**src/rtl/risc_pkg.sv**
```systemverilog
// Shared types and constants for the RISC pipeline front end.
package risc_pkg;
  localparam int unsigned INST_W = 32;
  localparam int unsigned PC_W   = 32;
  localparam logic [INST_W-1:0] HALT_INST = 32'hFFFF_FFFF;

  typedef struct packed {
    logic [INST_W-1:0] inst;
    logic [PC_W-1:0]   pc;
  } fetch_entry_t;
endpackage

```
**src/rtl/sync_fifo.sv**
```systemverilog
// Single-clock FIFO with synchronous clear; DEPTH must be a power of two.
module sync_fifo #(
  parameter int unsigned WIDTH = 32,
  parameter int unsigned DEPTH = 4
) (
  input  logic                         clk,
  input  logic                         rst_n,
  input  logic                         clear,
  input  logic                         push,
  input  logic                         pop,
  input  logic [WIDTH-1:0]             wdata,
  output logic [WIDTH-1:0]             rdata,
  output logic [$clog2(DEPTH+1)-1:0]   count,
  output logic                         full,
  output logic                         empty
);
  localparam int unsigned PW = $clog2(DEPTH);
  localparam int unsigned CW = $clog2(DEPTH+1);

  logic [WIDTH-1:0] mem [DEPTH];
  logic [PW-1:0]    wr_ptr;
  logic [PW-1:0]    rd_ptr;
  logic             do_push;
  logic             do_pop;

  assign full    = (count == CW'(DEPTH));
  assign empty   = (count == '0);
  assign do_pop  = pop & ~empty;
  assign do_push = push & (~full | do_pop);
  assign rdata   = mem[rd_ptr];

  always_ff @(posedge clk or negedge rst_n) begin
    if (!rst_n) begin
      wr_ptr <= '0;
      rd_ptr <= '0;
      count  <= '0;
      for (int unsigned i = 0; i < DEPTH; i++) mem[i] <= '0;
    end else if (clear) begin
      wr_ptr <= '0;
      rd_ptr <= '0;
      count  <= '0;
    end else begin
      if (do_push) begin
        mem[wr_ptr] <= wdata;
        wr_ptr      <= wr_ptr + 1'b1;
      end
      if (do_pop) rd_ptr <= rd_ptr + 1'b1;
      count <= count + CW'(do_push) - CW'(do_pop);
    end
  end
endmodule

```
**src/rtl/inst_prefetch_queue.sv**
```systemverilog
// Instruction prefetch queue: credit-limited imem fetch, output FIFO, redirect flush.
// Optional halt detection when INST_PREFETCH_HALT_DETECT_EN is defined.
module inst_prefetch_queue
  import risc_pkg::*;
#(
  parameter int unsigned     DEPTH    = 4,
  parameter logic [PC_W-1:0] RESET_PC = 32'h0
) (
  input  logic              clk,
  input  logic              rst_n,
  input  logic              redirect_valid,
  input  logic [PC_W-1:0]   redirect_pc,
  output logic              imem_req,
  output logic [PC_W-1:0]   imem_addr,
  input  logic              imem_gnt,
  input  logic              imem_rvalid,
  input  logic [INST_W-1:0] imem_rdata,
  output logic              out_valid,
  output logic [INST_W-1:0] out_inst,
  output logic [PC_W-1:0]   out_pc,
  input  logic              out_ready,
  output logic              fetch_halted
);
  localparam int unsigned CW = $clog2(DEPTH+1);

  logic [CW-1:0]   count;
  logic [CW-1:0]   inflight;
  logic [CW-1:0]   drop_cnt;
  logic [PC_W-1:0] fetch_pc;
  logic [PC_W-1:0] tracker_pc;
  logic [CW:0]     occupancy;
  logic            grant;
  logic            accept;
  logic            pop;
  logic            out_full;
  logic            out_empty;
  logic            tracker_full;
  logic            tracker_empty;
  fetch_entry_t    push_entry;
  fetch_entry_t    head;

  assign occupancy  = {1'b0, count} + {1'b0, inflight};
  // Gated by rst_n so the request is low for the whole reset period.
  assign imem_req   = rst_n & ~redirect_valid & ~fetch_halted & (occupancy < (CW+1)'(DEPTH));
  assign imem_addr  = fetch_pc;
  assign grant      = imem_req & imem_gnt;
  assign accept     = imem_rvalid & (drop_cnt == '0) & ~redirect_valid;
  assign out_valid  = ~out_empty & ~redirect_valid;
  assign pop        = out_valid & out_ready;
  assign push_entry = '{inst: imem_rdata, pc: tracker_pc};
  assign out_inst   = head.inst;
  assign out_pc     = head.pc;

  sync_fifo #(.WIDTH($bits(fetch_entry_t)), .DEPTH(DEPTH)) u_out_fifo (
    .clk   (clk),
    .rst_n (rst_n),
    .clear (redirect_valid),
    .push  (accept),
    .pop   (pop),
    .wdata (push_entry),
    .rdata (head),
    .count (count),
    .full  (out_full),
    .empty (out_empty)
  );

  // Tracker is never cleared: stale requests still return and must pop their PC.
  sync_fifo #(.WIDTH(PC_W), .DEPTH(DEPTH)) u_pc_tracker (
    .clk   (clk),
    .rst_n (rst_n),
    .clear (1'b0),
    .push  (grant),
    .pop   (imem_rvalid),
    .wdata (fetch_pc),
    .rdata (tracker_pc),
    .count (inflight),
    .full  (tracker_full),
    .empty (tracker_empty)
  );

  always_ff @(posedge clk or negedge rst_n) begin
    if (!rst_n) begin
      fetch_pc <= RESET_PC;
      drop_cnt <= '0;
    end else if (redirect_valid) begin
      fetch_pc <= redirect_pc;
      drop_cnt <= inflight - CW'(imem_rvalid);
    end else begin
      if (grant) fetch_pc <= fetch_pc + 1'b1;
      if (imem_rvalid && drop_cnt != '0) drop_cnt <= drop_cnt - 1'b1;
    end
  end

`ifdef INST_PREFETCH_HALT_DETECT_EN
  always_ff @(posedge clk or negedge rst_n) begin
    if (!rst_n)                                     fetch_halted <= 1'b0;
    else if (redirect_valid)                        fetch_halted <= 1'b0;
    else if (accept && imem_rdata == HALT_INST)     fetch_halted <= 1'b1;
  end
`else
  assign fetch_halted = 1'b0;
`endif

  a_rvalid_has_request: assert property (@(posedge clk) disable iff (!rst_n)
    imem_rvalid |-> !tracker_empty);
  a_no_tracker_overflow: assert property (@(posedge clk) disable iff (!rst_n)
    grant |-> (!tracker_full || imem_rvalid));
  a_no_fifo_overflow: assert property (@(posedge clk) disable iff (!rst_n)
    accept |-> (!out_full || pop));
endmodule

```
**config.mk**
```make
export PLATFORM = asap7
export DESIGN_NAME = inst_prefetch_queue
export DESIGN_NICKNAME = d
export VERILOG_FILES = /design/src/rtl/risc_pkg.sv /design/src/rtl/sync_fifo.sv /design/src/rtl/inst_prefetch_queue.sv
export SDC_FILE = /design/constraint.sdc
export NUM_CORES = 1
export LEC_CHECK = 0
export BUFFER_PORTS_ARGS = -buffer_cell BUFx2_ASAP7_75t_R
export CORE_MARGIN = 1
export CORE_UTILIZATION = 45
export CORNER = BC
export DETAILED_ROUTE_END_ITERATION = 10
export GPL_TIMING_DRIVEN = 0
export SKIP_LAST_GASP = 1
export SLEW_MARGIN = 15
export SYNTH_ARGS = -nofsm -noshare
export SYNTH_HDL_FRONTEND = slang
export SYNTH_SLANG_ARGS = --single-unit
export TNS_END_PERCENT = 100
```
**constraint.sdc**
```tcl
# times in ps, capacitances in fF
create_clock -name clk -period 805 [get_ports clk]
set_input_delay 161 -clock clk [delete_from_list [all_inputs] [get_ports clk]]
set_output_delay 161 -clock clk [all_outputs]
set_load 2 [all_outputs]
```
==> impl_metrics.prom, run 1 <==
# TYPE chip_impl_metric gauge
chip_impl_metric{name="postSynth.asyncResetShare",unit="%"} 100
chip_impl_info{name="cp_common_cell",value="BUFx16f"} 1
chip_impl_metric{name="place_area",unit="um2"} 370
chip_impl_metric{name="timing.critical_path.slowest_cell_delay",unit="ps"} 47
chip_impl_metric{name="cts.htree.levels",unit=""} 1
chip_impl_metric{name="place.detailed.hpwl",unit="um"} 5990
chip_impl_info{name="timing.hold.worst.class",value="reg -> reg"} 1
chip_impl_metric{name="globalRoute.totalOverflow",unit=""} 0
chip_impl_metric{name="numCtsBuffers",unit=""} 24
chip_impl_metric{name="finalSetupViolCount",unit=""} 0
chip_impl_metric{name="rows",unit=""} 100
chip_impl_info{name="worst_path_max_delay_cell",value="AND5x1"} 1
chip_impl_info{name="timing.critical_path.cells",value="BUFx8 > BUFx16f > BUFx16f > BUFx16f > AND5x1 > BUFx2"} 1
chip_impl_metric{name="m3_wirelength",unit="um"} 4180
chip_impl_metric{name="dieHeight",unit="um"} 29.1
chip_impl_metric{name="cp_data_required_time",unit="ps"} 644
chip_impl_metric{name="drive_above_1_share",unit="%"} 31.0
chip_impl_metric{name="timing.final.ws_setup",unit="ps"} 207
chip_impl_metric{name="clk-insertion-delay-late",unit="ps"} 76
chip_impl_metric{name="cts_setup_buffers",unit=""} 0
chip_impl_metric{name="maxCapViolations",unit=""} 0
chip_impl_metric{name="antenna_left",unit=""} 0
chip_impl_metric{name="footprint_of_the_multi_input_gates",unit="um2"} 142
chip_impl_metric{name="placed_cells_incl_taps",unit=""} 3192
chip_impl_metric{name="p_leak",unit="nW"} 203
chip_impl_metric{name="m2_length",unit="um"} 3260
chip_impl_metric{name="stdcell_area",unit="um2"} 380
chip_impl_info{name="synth.top_cells.by_area",value="DFFASRHQNx1 50%, AO21x1 8.6%, NAND2x1 8.2%"} 1
chip_impl_metric{name="first_pass_grt_wire_length",unit="um"} 12500
chip_impl_metric{name="number_of_antenna_repair_diodes",unit=""} 0
chip_impl_metric{name="path_max_fanout",unit=""} 94
chip_impl_metric{name="grt_pass1_vias",unit=""} 21100
chip_impl_metric{name="net-switching-power",unit="W"} 0.00120
chip_impl_metric{name="synth_seq_cells",unit=""} 433
chip_impl_metric{name="routedWlPerCell",unit="um"} 2.59
chip_impl_info{name="clockRootBuffer",value="BUFx8"} 1
chip_impl_metric{name="final-max-slew-violation-count",unit=""} 0
chip_impl_info{name="crit_type",value="in -> out"} 1
chip_impl_metric{name="final_cell_utilization_of_the_core",unit="%"} 52.1
chip_impl_metric{name="fill_count",unit=""} 4077
chip_impl_metric{name="wl_m4",unit="um"} 766
chip_impl_info{name="tritoncts",value="built"} 1
chip_impl_metric{name="worst_max_slew_margin_expressed_relative_to_the_limit",unit="%"} 33.1
chip_impl_metric{name="power.sequential.fraction",unit="%"} 38.0
chip_impl_metric{name="combPwrFrac",unit="%"} 43.4
chip_impl_metric{name="post_synth.cell_area_avg",unit="um2"} 0.141
chip_impl_metric{name="yosysWarningCount",unit=""} 1
chip_impl_metric{name="clock_tree.buffer_depth",unit=""} 3
chip_impl_metric{name="synthesis.instances",unit=""} 2338
chip_impl_info{name="start_kind",value="primary input"} 1
chip_impl_metric{name="final-hold-violation-count",unit=""} 0
chip_impl_metric{name="sw_share",unit="%"} 35.4
chip_impl_metric{name="fin_nets",unit=""} 3038
chip_impl_metric{name="drt_pass1_iterations",unit=""} 4
chip_impl_metric{name="chipWidth",unit="um"} 29.1
chip_impl_metric{name="place_congestion",unit=""} 0.578
chip_impl_metric{name="die_area",unit="um2"} 846
chip_impl_metric{name="arrival",unit="ps"} 437
chip_impl_metric{name="finalNonFillerCells",unit=""} 3232
chip_impl_metric{name="fin_setup_tns",unit="ps"} 0
chip_impl_metric{name="pin_count",unit=""} 169
chip_impl_metric{name="vias_per_cell",unit=""} 7.38
chip_impl_metric{name="final.period_utilization",unit="%"} 74.3
chip_impl_metric{name="portBuffers",unit=""} 166
chip_impl_metric{name="synth.cell_area",unit="um2"} 330
chip_impl_metric{name="transition_time_at_the_pin_with_the_least_slew_margin",unit="ps"} 214
chip_impl_info{name="synth.largest_area_cell",value="DFFASRHQNx1"} 1
chip_impl_metric{name="worstHoldPathCells",unit=""} 1
chip_impl_info{name="setup.worst_path.end_class",value="primary output"} 1
chip_impl_metric{name="post_cts_resized",unit=""} 0
chip_impl_metric{name="yosysTopAreaCellShare",unit="%"} 49.7
chip_impl_metric{name="dr_total_vias",unit=""} 23900
chip_impl_metric{name="vdd.ir_drop.worst",unit="mV"} 4.35
chip_impl_metric{name="yosysUniqueCellTypes",unit=""} 40
chip_impl_info{name="hold_ep",value="u_pc_tracker.mem[87]"} 1
chip_impl_metric{name="synth-seq-area-share",unit="%"} 49.7
chip_impl_metric{name="pre_cts_slack",unit="ps"} 266
chip_impl_info{name="synth_top_flop_cell",value="DFFASRHQNx1"} 1
chip_impl_metric{name="grt_max_degree",unit=""} 95
chip_impl_metric{name="routed_wl",unit="um"} 8370
chip_impl_metric{name="areaGrowthSynthToFinish",unit="%"} 15.2
chip_impl_info{name="mostFrequentLayoutCells",value="433 x DFFASRHQNx1, 433 x TIEHIx1, 325 x BUFx2"} 1
chip_impl_info{name="run_status",value="finished clean"} 1
chip_impl_metric{name="ff2ff_path_depth",unit=""} 8
chip_impl_metric{name="area.sequential",unit="um2"} 164
chip_impl_metric{name="clkSlewWorstSetupHoldPaths",unit="ps"} 15
chip_impl_info{name="timing.rr.start",value="u_pc_tracker.count[2]"} 1
chip_impl_metric{name="power_per_cell_area",unit="nW/um2"} 8920
chip_impl_info{name="hold_start",value="u_pc_tracker.mem[87]"} 1
chip_impl_metric{name="clock_sinks",unit=""} 433
chip_impl_metric{name="placeableCoreArea",unit="um2"} 730
chip_impl_metric{name="skew",unit="ps"} 9.16
chip_impl_metric{name="clockPowerShare",unit="%"} 18.6
chip_impl_metric{name="post-route-min-period",unit="ps"} 598
chip_impl_info{name="unrepaired_setup_endpoints_after_global_routing",value="false"} 1
chip_impl_info{name="crit-reg2reg-capture",value="u_pc_tracker.mem[59]"} 1
chip_impl_metric{name="hold_buffers",unit=""} 0
chip_impl_metric{name="clock.fmax",unit="GHz"} 1.67
chip_impl_metric{name="floorplan.initialDensity",unit="%"} 45.2
chip_impl_metric{name="cellInternalPower",unit="W"} 0.00219
chip_impl_metric{name="drt_iter0_drc",unit=""} 602
chip_impl_metric{name="grtUsageTotal",unit="%"} 11.5
chip_impl_info{name="timing.critical_path.from",value="rst_n"} 1
chip_impl_metric{name="worst-r2r-setup-slack",unit="ps"} 525
chip_impl_metric{name="drc_errors",unit=""} 0
==> registers in the layout, indices dropped and copies added (netlist names) <==
signal,count
u_pc_tracker.count,3
u_pc_tracker.wr_ptr,2
u_pc_tracker.rd_ptr,2
u_out_fifo.count,3
u_out_fifo.rd_ptr,2
u_out_fifo.wr_ptr,2
u_out_fifo.mem,256
u_pc_tracker.mem,128
imem_addr,32
drop_cnt,3
==> power groups by stage <==
stage	logic, W	registers (W)	clock network (W)
after CTS	0.00148	0.00129	0.000636
after global placement	0.00146	0.00134	0
after detailed placement	0.00147	0.00131	0
after floorplan	0.00115	0.00129	0
after global routing	0.00154	0.00130	0.000659
final	0.00147	0.00129	0.000630
==> cell families after synthesis <==
family | Yosys count | share of synthesized area, %
other | 2 | 0.0265
AO/OA/AOI/OAI | 763 | 23.3
flip-flops | 433 | 49.7
XOR/XNOR | 14 | 0.680
buffers and inverters | 426 | 7.29
adder cells (fa/ha/maj) | 3 | 0.141
AND/OR/NAND/NOR | 697 | 18.8
==> critical path, delay by kind of cell <==
kind,cells,cell delay (ps)
simple gates,1,47
buf+inv,5,131
==> synthesized netlist by cell type, drive strengths merged, types with 7 or more instances <==
cell / number
DFFASRHQN: 433
AO21: 324
NAND2: 310
OA21: 263
INV: 251
BUF: 175
NOR2: 169
OA211: 107
AND2: 81
OR2: 61
AOI21: 36
OR3: 22
OR4: 21
XNOR2: 13
AND3: 11
AND5: 8
AND4: 7
AO221: 7
AO32: 7
==> worst max-delay path by stage <==
stage	to	slack, ps	depth (start not counted)
2_1_floorplan	out_valid	362	6
3_3_place_gp	imem_req	-294	3
3_5_place_dp	imem_req	266	6
4_1_cts	imem_req	260	6
5_1_grt	imem_req	204	6
6_report	imem_req	207	6
==> area by class of cell <==
cell class                 count  share of cell area [%]
clock inverter                 3                  0.0575
multi-input combinational   1477                    37.3
clock buffer                  37                    2.58
inverter                     251                    2.89
sequential                   433                    43.2
tap                          251                    1.92
timing repair buffer         171                    3.63
tie                          434                    4.99
buffer                       175                    3.45
==> per-layer routing <==
metal,global-route usage (%),part of all wire (%)
M5,1.56,1.9
M7,0,0
M4,1.71,9.1
M6,0,0.024
M3,24.2,50
M2,28.9,39
==> through the flow <==
| stage | total power (W) | hold WS, ps |
|---|---|---|
| finish | 0.00339 | 40.6 |
| detailed placement | 0.00278 | 40.8 |
| floorplan | 0.00244 | 39.5 |
| CTS | 0.00340 | 41.0 |
| global placement | 0.00279 | 40.5 |
| global route | 0.00350 | 41.4 |
(Power assumes the default switching activity.)
==> run 2: changes to the inputs <==
--- a/config.mk
+++ b/config.mk
@@ -11,6 +11,7 @@
 export CORNER = BC
 export DETAILED_ROUTE_END_ITERATION = 10
 export GPL_TIMING_DRIVEN = 0
+export PLACE_DENSITY = 0.67
 export SKIP_LAST_GASP = 1
 export SLEW_MARGIN = 15
 export SYNTH_ARGS = -nofsm -noshare
==> constraint.sdc (replaced) <==
# times in ps, capacitances in fF
create_clock -name clk -period 495 [get_ports clk]
set_input_delay 99 -clock clk [delete_from_list [all_inputs] [get_ports clk]]
set_output_delay 99 -clock clk [all_outputs]
set_load 2 [all_outputs]
==> impl_metrics.prom, run 2 (synthesized netlist as in run 1, its figures left out) <==
# TYPE chip_impl_metric gauge
chip_impl_metric{name="chipWidth",unit="um"} 29.1
chip_impl_metric{name="fill_count",unit=""} 3812
chip_impl_metric{name="cts_setup_buffers",unit=""} 0
chip_impl_metric{name="numCtsBuffers",unit=""} 24
chip_impl_metric{name="grt_pass1_vias",unit=""} 21500
chip_impl_metric{name="drt_iter0_drc",unit=""} 533
chip_impl_metric{name="vias_per_cell",unit=""} 7.37
chip_impl_metric{name="final_cell_utilization_of_the_core",unit="%"} 52.1
chip_impl_metric{name="grtUsageTotal",unit="%"} 11.1
chip_impl_metric{name="post-route-min-period",unit="ps"} 454
chip_impl_metric{name="number_of_antenna_repair_diodes",unit=""} 0
chip_impl_metric{name="place_congestion",unit=""} 0.581
chip_impl_info{name="clockRootBuffer",value="BUFx8"} 1
chip_impl_metric{name="placeableCoreArea",unit="um2"} 730
chip_impl_metric{name="first_pass_grt_wire_length",unit="um"} 12200
chip_impl_metric{name="pin_count",unit=""} 169
chip_impl_metric{name="combPwrFrac",unit="%"} 43.3
chip_impl_metric{name="final-max-slew-violation-count",unit=""} 0
chip_impl_metric{name="stdcell_area",unit="um2"} 381
chip_impl_info{name="timing.hold.worst.class",value="in -> async"} 1
chip_impl_metric{name="clock.fmax",unit="GHz"} 2.20
chip_impl_metric{name="routed_wl",unit="um"} 8040
chip_impl_metric{name="final-hold-violation-count",unit=""} 0
chip_impl_metric{name="place_area",unit="um2"} 370
chip_impl_metric{name="place.detailed.hpwl",unit="um"} 5840
chip_impl_metric{name="dr_total_vias",unit=""} 23800
chip_impl_metric{name="clock_sinks",unit=""} 433
chip_impl_metric{name="clkSlewWorstSetupHoldPaths",unit="ps"} 13
chip_impl_metric{name="grt_max_degree",unit=""} 102
chip_impl_metric{name="cp_data_required_time",unit="ps"} 396
chip_impl_metric{name="path_max_fanout",unit=""} 94
chip_impl_metric{name="finalSetupViolCount",unit=""} 0
chip_impl_metric{name="drc_errors",unit=""} 0
chip_impl_info{name="crit_type",value="in -> out"} 1
chip_impl_info{name="registers.top_by_ff_count",value="u_out_fifo.mem"} 1
chip_impl_metric{name="transition_time_at_the_pin_with_the_least_slew_margin",unit="ps"} 229
chip_impl_info{name="timing.critical_path.cells",value="BUFx8 > BUFx16f > BUFx16f > BUFx16f > AND5x1 > BUFx2"} 1
chip_impl_info{name="cp_common_cell",value="BUFx16f"} 1
chip_impl_info{name="unrepaired_setup_endpoints_after_global_routing",value="false"} 1
chip_impl_metric{name="cts.htree.levels",unit=""} 1
chip_impl_metric{name="drt_pass1_iterations",unit=""} 4
chip_impl_metric{name="power_per_cell_area",unit="nW/um2"} 14500
chip_impl_metric{name="maxCapViolations",unit=""} 0
chip_impl_info{name="mostFrequentLayoutCells",value="433 x DFFASRHQNx1, 433 x TIEHIx1, 327 x BUFx2"} 1
chip_impl_metric{name="largest_reg_flops",unit=""} 256
chip_impl_metric{name="hold_buffers",unit=""} 0
chip_impl_metric{name="vdd.ir_drop.worst",unit="mV"} 5.88
chip_impl_info{name="start_kind",value="primary input"} 1
chip_impl_metric{name="antenna_left",unit=""} 0
chip_impl_info{name="run_status",value="finished clean"} 1
chip_impl_info{name="cp_top_family",value="buffers and inverters"} 1
chip_impl_metric{name="die_area",unit="um2"} 846
chip_impl_metric{name="net-switching-power",unit="W"} 0.00195
chip_impl_metric{name="routedWlPerCell",unit="um"} 2.49
chip_impl_metric{name="portBuffers",unit=""} 166
chip_impl_metric{name="fin_setup_tns",unit="ps"} 0
chip_impl_metric{name="drive_above_1_share",unit="%"} 31.0
chip_impl_metric{name="worst_hold_slack",unit="ps"} 31.5
chip_impl_metric{name="arrival",unit="ps"} 355
chip_impl_metric{name="clockPowerShare",unit="%"} 18.6
chip_impl_metric{name="clk-insertion-delay-late",unit="ps"} 74
chip_impl_metric{name="rows",unit=""} 100
chip_impl_metric{name="skew",unit="ps"} 8.25
chip_impl_info{name="tritoncts",value="built"} 1
chip_impl_metric{name="power.sequential.fraction",unit="%"} 38.1
chip_impl_metric{name="p_leak",unit="nW"} 203
chip_impl_metric{name="cellInternalPower",unit="W"} 0.00356
chip_impl_metric{name="clock_tree.buffer_depth",unit=""} 3
chip_impl_metric{name="placed_cells_incl_taps",unit=""} 3191
chip_impl_metric{name="number_of_buffer_and_inverter_stages_on_the_critical_path",unit=""} 5
chip_impl_metric{name="fin_nets",unit=""} 3038
chip_impl_metric{name="floorplan.initialDensity",unit="%"} 45.2
chip_impl_info{name="setup.worst_path.end_class",value="primary output"} 1
chip_impl_metric{name="sw_share",unit="%"} 35.3
chip_impl_metric{name="worst_max_slew_margin_expressed_relative_to_the_limit",unit="%"} 28.6
chip_impl_metric{name="areaGrowthSynthToFinish",unit="%"} 15.2
chip_impl_metric{name="finalNonFillerCells",unit=""} 3233
chip_impl_metric{name="post_cts_resized",unit=""} 0
chip_impl_metric{name="globalRoute.totalOverflow",unit=""} 0
chip_impl_metric{name="dieHeight",unit="um"} 29.1
chip_impl_info{name="worst_path_max_delay_cell",value="AND5x1"} 1
chip_impl_metric{name="final.period_utilization",unit="%"} 91.7
chip_impl_metric{name="timing.critical_path.slowest_cell_delay",unit="ps"} 50
-- run 2: power groups by stage --
| stage | Sequential (W) | Combinational, W | Clock [W] |
|---|---|---|---|
| 6_report | 0.00210 | 0.00238 | 0.00102 |
| 5_1_grt | 0.00212 | 0.00250 | 0.00107 |
| 4_1_cts | 0.00210 | 0.00239 | 0.00103 |
| 3_5_place_dp | 0.00213 | 0.00238 | 0 |
| 3_3_place_gp | 0.00217 | 0.00235 | 0 |
| 2_1_floorplan | 0.00210 | 0.00187 | 0 |
-- run 2: final timing paths --
path	start	slack, ps	cells after the start	endpoint
worst max-delay path	rst_n	41	6	imem_req
worst min-delay path	rst_n	32	1	u_out_fifo.mem[165]
worst max register to register	u_pc_tracker.count[2]	220	8	u_pc_tracker.mem[57]
worst min register to register	u_pc_tracker.mem[72]	41	1	u_pc_tracker.mem[72]
max in group asynchronous	rst_n	293	4	u_pc_tracker.mem[11]
min in group clk	redirect_pc[17]	36	2	imem_addr[17]
-- run 2: layer usage --
| metal | part of all wire, % | routed length, um | track usage [%] |
|---|---|---|---|
| M7 | 0 | 0 | 0 |
| M6 | 0 | 0 | 0 |
| M5 | 2.1 | 169 | 1.59 |
| M4 | 11 | 886 | 1.99 |
| M3 | 51 | 4090 | 23.7 |
| M2 | 36 | 2900 | 26.8 |
-- run 2: through the flow --
stage	worst slack [ps]	total power (W)
3_5_place_dp	40.8	0.00451
2_1_floorplan	167	0.00396
5_1_grt	27.8	0.00568
6_report	41.1	0.00551
4_1_cts	85.5	0.00552
3_3_place_gp	-470	0.00453
-- run 2: final cells by class --
cell class | count | area, um2 | share of cell area, %
inverter | 251 | 11.0 | 2.88
timing repair buffer | 171 | 13.8 | 3.63
multi-input combinational | 1477 | 142 | 37.3
clock inverter | 4 | 0.612 | 0.161
tap | 251 | 7.32 | 1.92
clock buffer | 37 | 9.67 | 2.54
sequential | 433 | 164 | 43.1
buffer | 175 | 13.1 | 3.44
tie | 434 | 19.0 | 4.99
==> run 3: changes to the inputs <==
--- a/config.mk
+++ b/config.mk
@@ -5,13 +5,14 @@
 export SDC_FILE = /design/constraint.sdc
 export NUM_CORES = 1
 export LEC_CHECK = 0
-export BUFFER_PORTS_ARGS = -buffer_cell BUFx2_ASAP7_75t_R
+export BUFFER_PORTS_ARGS = -buffer_cell BUFx3_ASAP7_75t_R
 export CORE_MARGIN = 1
 export CORE_UTILIZATION = 45
 export CORNER = BC
+export CTS_CLUSTER_DIAMETER = 40
 export DETAILED_ROUTE_END_ITERATION = 10
 export GPL_TIMING_DRIVEN = 0
-export PLACE_DENSITY = 0.67
+export PLACE_DENSITY_LB_ADDON = 0.1
 export SKIP_LAST_GASP = 1
 export SLEW_MARGIN = 15
 export SYNTH_ARGS = -nofsm -noshare
==> impl_metrics.prom, run 3 (synthesized netlist as in run 1, its figures left out) <==
# TYPE chip_impl_metric gauge
chip_impl_metric{name="transition_time_at_the_pin_with_the_least_slew_margin",unit="ps"} 422
chip_impl_info{name="start_kind",value="primary input"} 1
chip_impl_metric{name="clkSlewWorstSetupHoldPaths",unit="ps"} 13
chip_impl_metric{name="cp_data_required_time",unit="ps"} 396
chip_impl_metric{name="grtUsagem4",unit="%"} 1.87
chip_impl_metric{name="p_leak",unit="nW"} 207
chip_impl_metric{name="cts_setup_buffers",unit=""} 0
chip_impl_info{name="unrepaired_setup_endpoints_after_global_routing",value="false"} 1
chip_impl_metric{name="fin_setup_tns",unit="ps"} 0
chip_impl_metric{name="rows",unit=""} 100
chip_impl_metric{name="areaGrowthSynthToFinish",unit="%"} 15.8
chip_impl_metric{name="placeableCoreArea",unit="um2"} 730
chip_impl_metric{name="hold_buffers",unit=""} 0
chip_impl_metric{name="worst_max_slew_margin_expressed_relative_to_the_limit",unit="%"} -32.0
chip_impl_metric{name="grt_pass1_vias",unit=""} 21100
chip_impl_metric{name="path_max_fanout",unit=""} 10
chip_impl_info{name="run_status",value="finished with violations"} 1
chip_impl_info{name="failed_checks",value="slew limit"} 1
chip_impl_metric{name="largest_reg_flops",unit=""} 256
chip_impl_metric{name="arrival",unit="ps"} 288
chip_impl_metric{name="numCtsBuffers",unit=""} 24
chip_impl_metric{name="power_per_cell_area",unit="nW/um2"} 14500
chip_impl_info{name="timing.hold.worst.class",value="in -> async"} 1
chip_impl_metric{name="routedWlPerCell",unit="um"} 2.56
chip_impl_metric{name="m2_usage_in_global_routing",unit="%"} 28.7
chip_impl_metric{name="finalSetupViolCount",unit=""} 0
chip_impl_metric{name="place_congestion",unit=""} 0.563
chip_impl_metric{name="die_area",unit="um2"} 846
chip_impl_metric{name="grtUsageTotal",unit="%"} 11.4
chip_impl_metric{name="drt_pass1_iterations",unit=""} 4
chip_impl_info{name="setup.worst_path.end_class",value="primary output"} 1
chip_impl_metric{name="vdd.ir_drop.worst",unit="mV"} 6.42
chip_impl_info{name="globalRoute.busiestLayer",value="M2"} 1
chip_impl_metric{name="worst-r2r-setup-slack",unit="ps"} 218
chip_impl_metric{name="place_area",unit="um2"} 373
chip_impl_metric{name="cts.htree.levels",unit=""} 1
chip_impl_metric{name="drive_above_1_share",unit="%"} 31.1
chip_impl_metric{name="finalNonFillerCells",unit=""} 3235
chip_impl_metric{name="final-max-slew-violation-count",unit=""} 51
chip_impl_metric{name="clock.fmax",unit="GHz"} 2.58
chip_impl_metric{name="place.detailed.hpwl",unit="um"} 5960
chip_impl_metric{name="pin_count",unit=""} 169
chip_impl_metric{name="post_cts_resized",unit=""} 0
chip_impl_metric{name="clk-insertion-delay-late",unit="ps"} 75
chip_impl_metric{name="dr_total_vias",unit=""} 23700
chip_impl_metric{name="portBuffers",unit=""} 166
chip_impl_metric{name="maxCapViolations",unit=""} 0
chip_impl_metric{name="chipWidth",unit="um"} 29.1
chip_impl_metric{name="number_of_antenna_repair_diodes",unit=""} 0
chip_impl_metric{name="drt_iter0_drc",unit=""} 485
chip_impl_metric{name="final_cell_utilization_of_the_core",unit="%"} 52.4
chip_impl_info{name="clockRootBuffer",value="BUFx8"} 1
chip_impl_metric{name="clock_sinks",unit=""} 433
chip_impl_metric{name="first_pass_grt_wire_length",unit="um"} 12400
chip_impl_metric{name="fin_nets",unit=""} 3038
chip_impl_info{name="crit_type",value="in -> out"} 1
chip_impl_metric{name="post-route-min-period",unit="ps"} 387
chip_impl_metric{name="drc_errors",unit=""} 0
chip_impl_info{name="tritoncts",value="built"} 1
chip_impl_metric{name="grt_max_degree",unit=""} 115
chip_impl_metric{name="final.period_utilization",unit="%"} 78.2
chip_impl_metric{name="routed_wl",unit="um"} 8270
chip_impl_info{name="mostFrequentLayoutCells",value="433 x DFFASRHQNx1, 433 x TIEHIx1, 324 x AO21x1"} 1
chip_impl_metric{name="use_m3",unit="%"} 23.8
chip_impl_metric{name="placed_cells_incl_taps",unit=""} 3191
chip_impl_metric{name="dieHeight",unit="um"} 29.1
chip_impl_metric{name="stdcell_area",unit="um2"} 383
chip_impl_info{name="registers.top_by_ff_count",value="u_out_fifo.mem"} 1
chip_impl_metric{name="antenna_left",unit=""} 0
chip_impl_metric{name="fill_count",unit=""} 3934
chip_impl_metric{name="skew",unit="ps"} 8.71
chip_impl_metric{name="final-hold-violation-count",unit=""} 0
chip_impl_metric{name="floorplan.initialDensity",unit="%"} 45.2
chip_impl_metric{name="vias_per_cell",unit=""} 7.34
chip_impl_metric{name="clock_tree.buffer_depth",unit=""} 3
chip_impl_metric{name="worst_hold_slack",unit="ps"} 23.7
chip_impl_metric{name="globalRoute.totalOverflow",unit=""} 0
-- run 3: cell count changes in the layout (fill, tap and decap cells not counted), sizes merged --
cell,before,now
BUF,383,382
CKINVDC,1,0
INV,254,258
-- run 3: per-stage QoR --
stage / power, W / worst slack [ps]
after floorplan: 0.00396 / 167
after global placement: 0.00460 / -251
after detailed placement: 0.00459 / 105
after CTS: 0.00558 / 111
after global routing: 0.00574 / 102
final: 0.00556 / 108
-- run 3: layout make-up --
| class | instances | area [um2] | area share (%) |
|---|---|---|---|
| Sequential cell | 433 | 164 | 42.9 |
| Multi-Input combinational cell | 1477 | 142 | 37.1 |
| Tie cell | 434 | 19.0 | 4.96 |
| Timing Repair Buffer | 171 | 16.4 | 4.28 |
| Buffer | 175 | 13.1 | 3.43 |
| Inverter | 251 | 11.0 | 2.87 |
| Clock buffer | 36 | 9.17 | 2.40 |
| Tap cell | 251 | 7.32 | 1.91 |
| Clock inverter | 7 | 0.539 | 0.141 |
-- run 3: path summary, 6_finish.rpt --
check                                startpoint                   end  depth (start not counted)
setup / recovery                 redirect_valid             out_valid                          7
hold / removal                            rst_n   u_out_fifo.mem[243]                          1
setup reg to reg            u_out_fifo.count[1]    u_out_fifo.mem[19]                          7
hold reg to reg            u_pc_tracker.mem[66]  u_pc_tracker.mem[66]                          1
max in group asynchronous                 rst_n  u_pc_tracker.mem[84]                          4
min in group clk                redirect_pc[17]         imem_addr[17]                          2
-- run 3: critical path, stage by stage --
cell,delay (ps)
BUFx2,20
INVx1,19
BUFx3,25
BUFx2,30
BUFx2,38
OA21x2,23
BUFx3,14
-- run 3: layer usage --
metal  part of all wire (%)  wire, um  vias up
M1                        -         -     8472
M2                       39      3260    13700
M3                       50      4140     1450
M4                      9.0       747      135
M5                      1.5       125        0
M6                        0         0        0
M7                        0         0        -
-- run 3: where the power goes --
group	internal (W)	switching, W
registers	0.00184	0.000253
clock network	0.000523	0.000475
logic	0.00123	0.00123
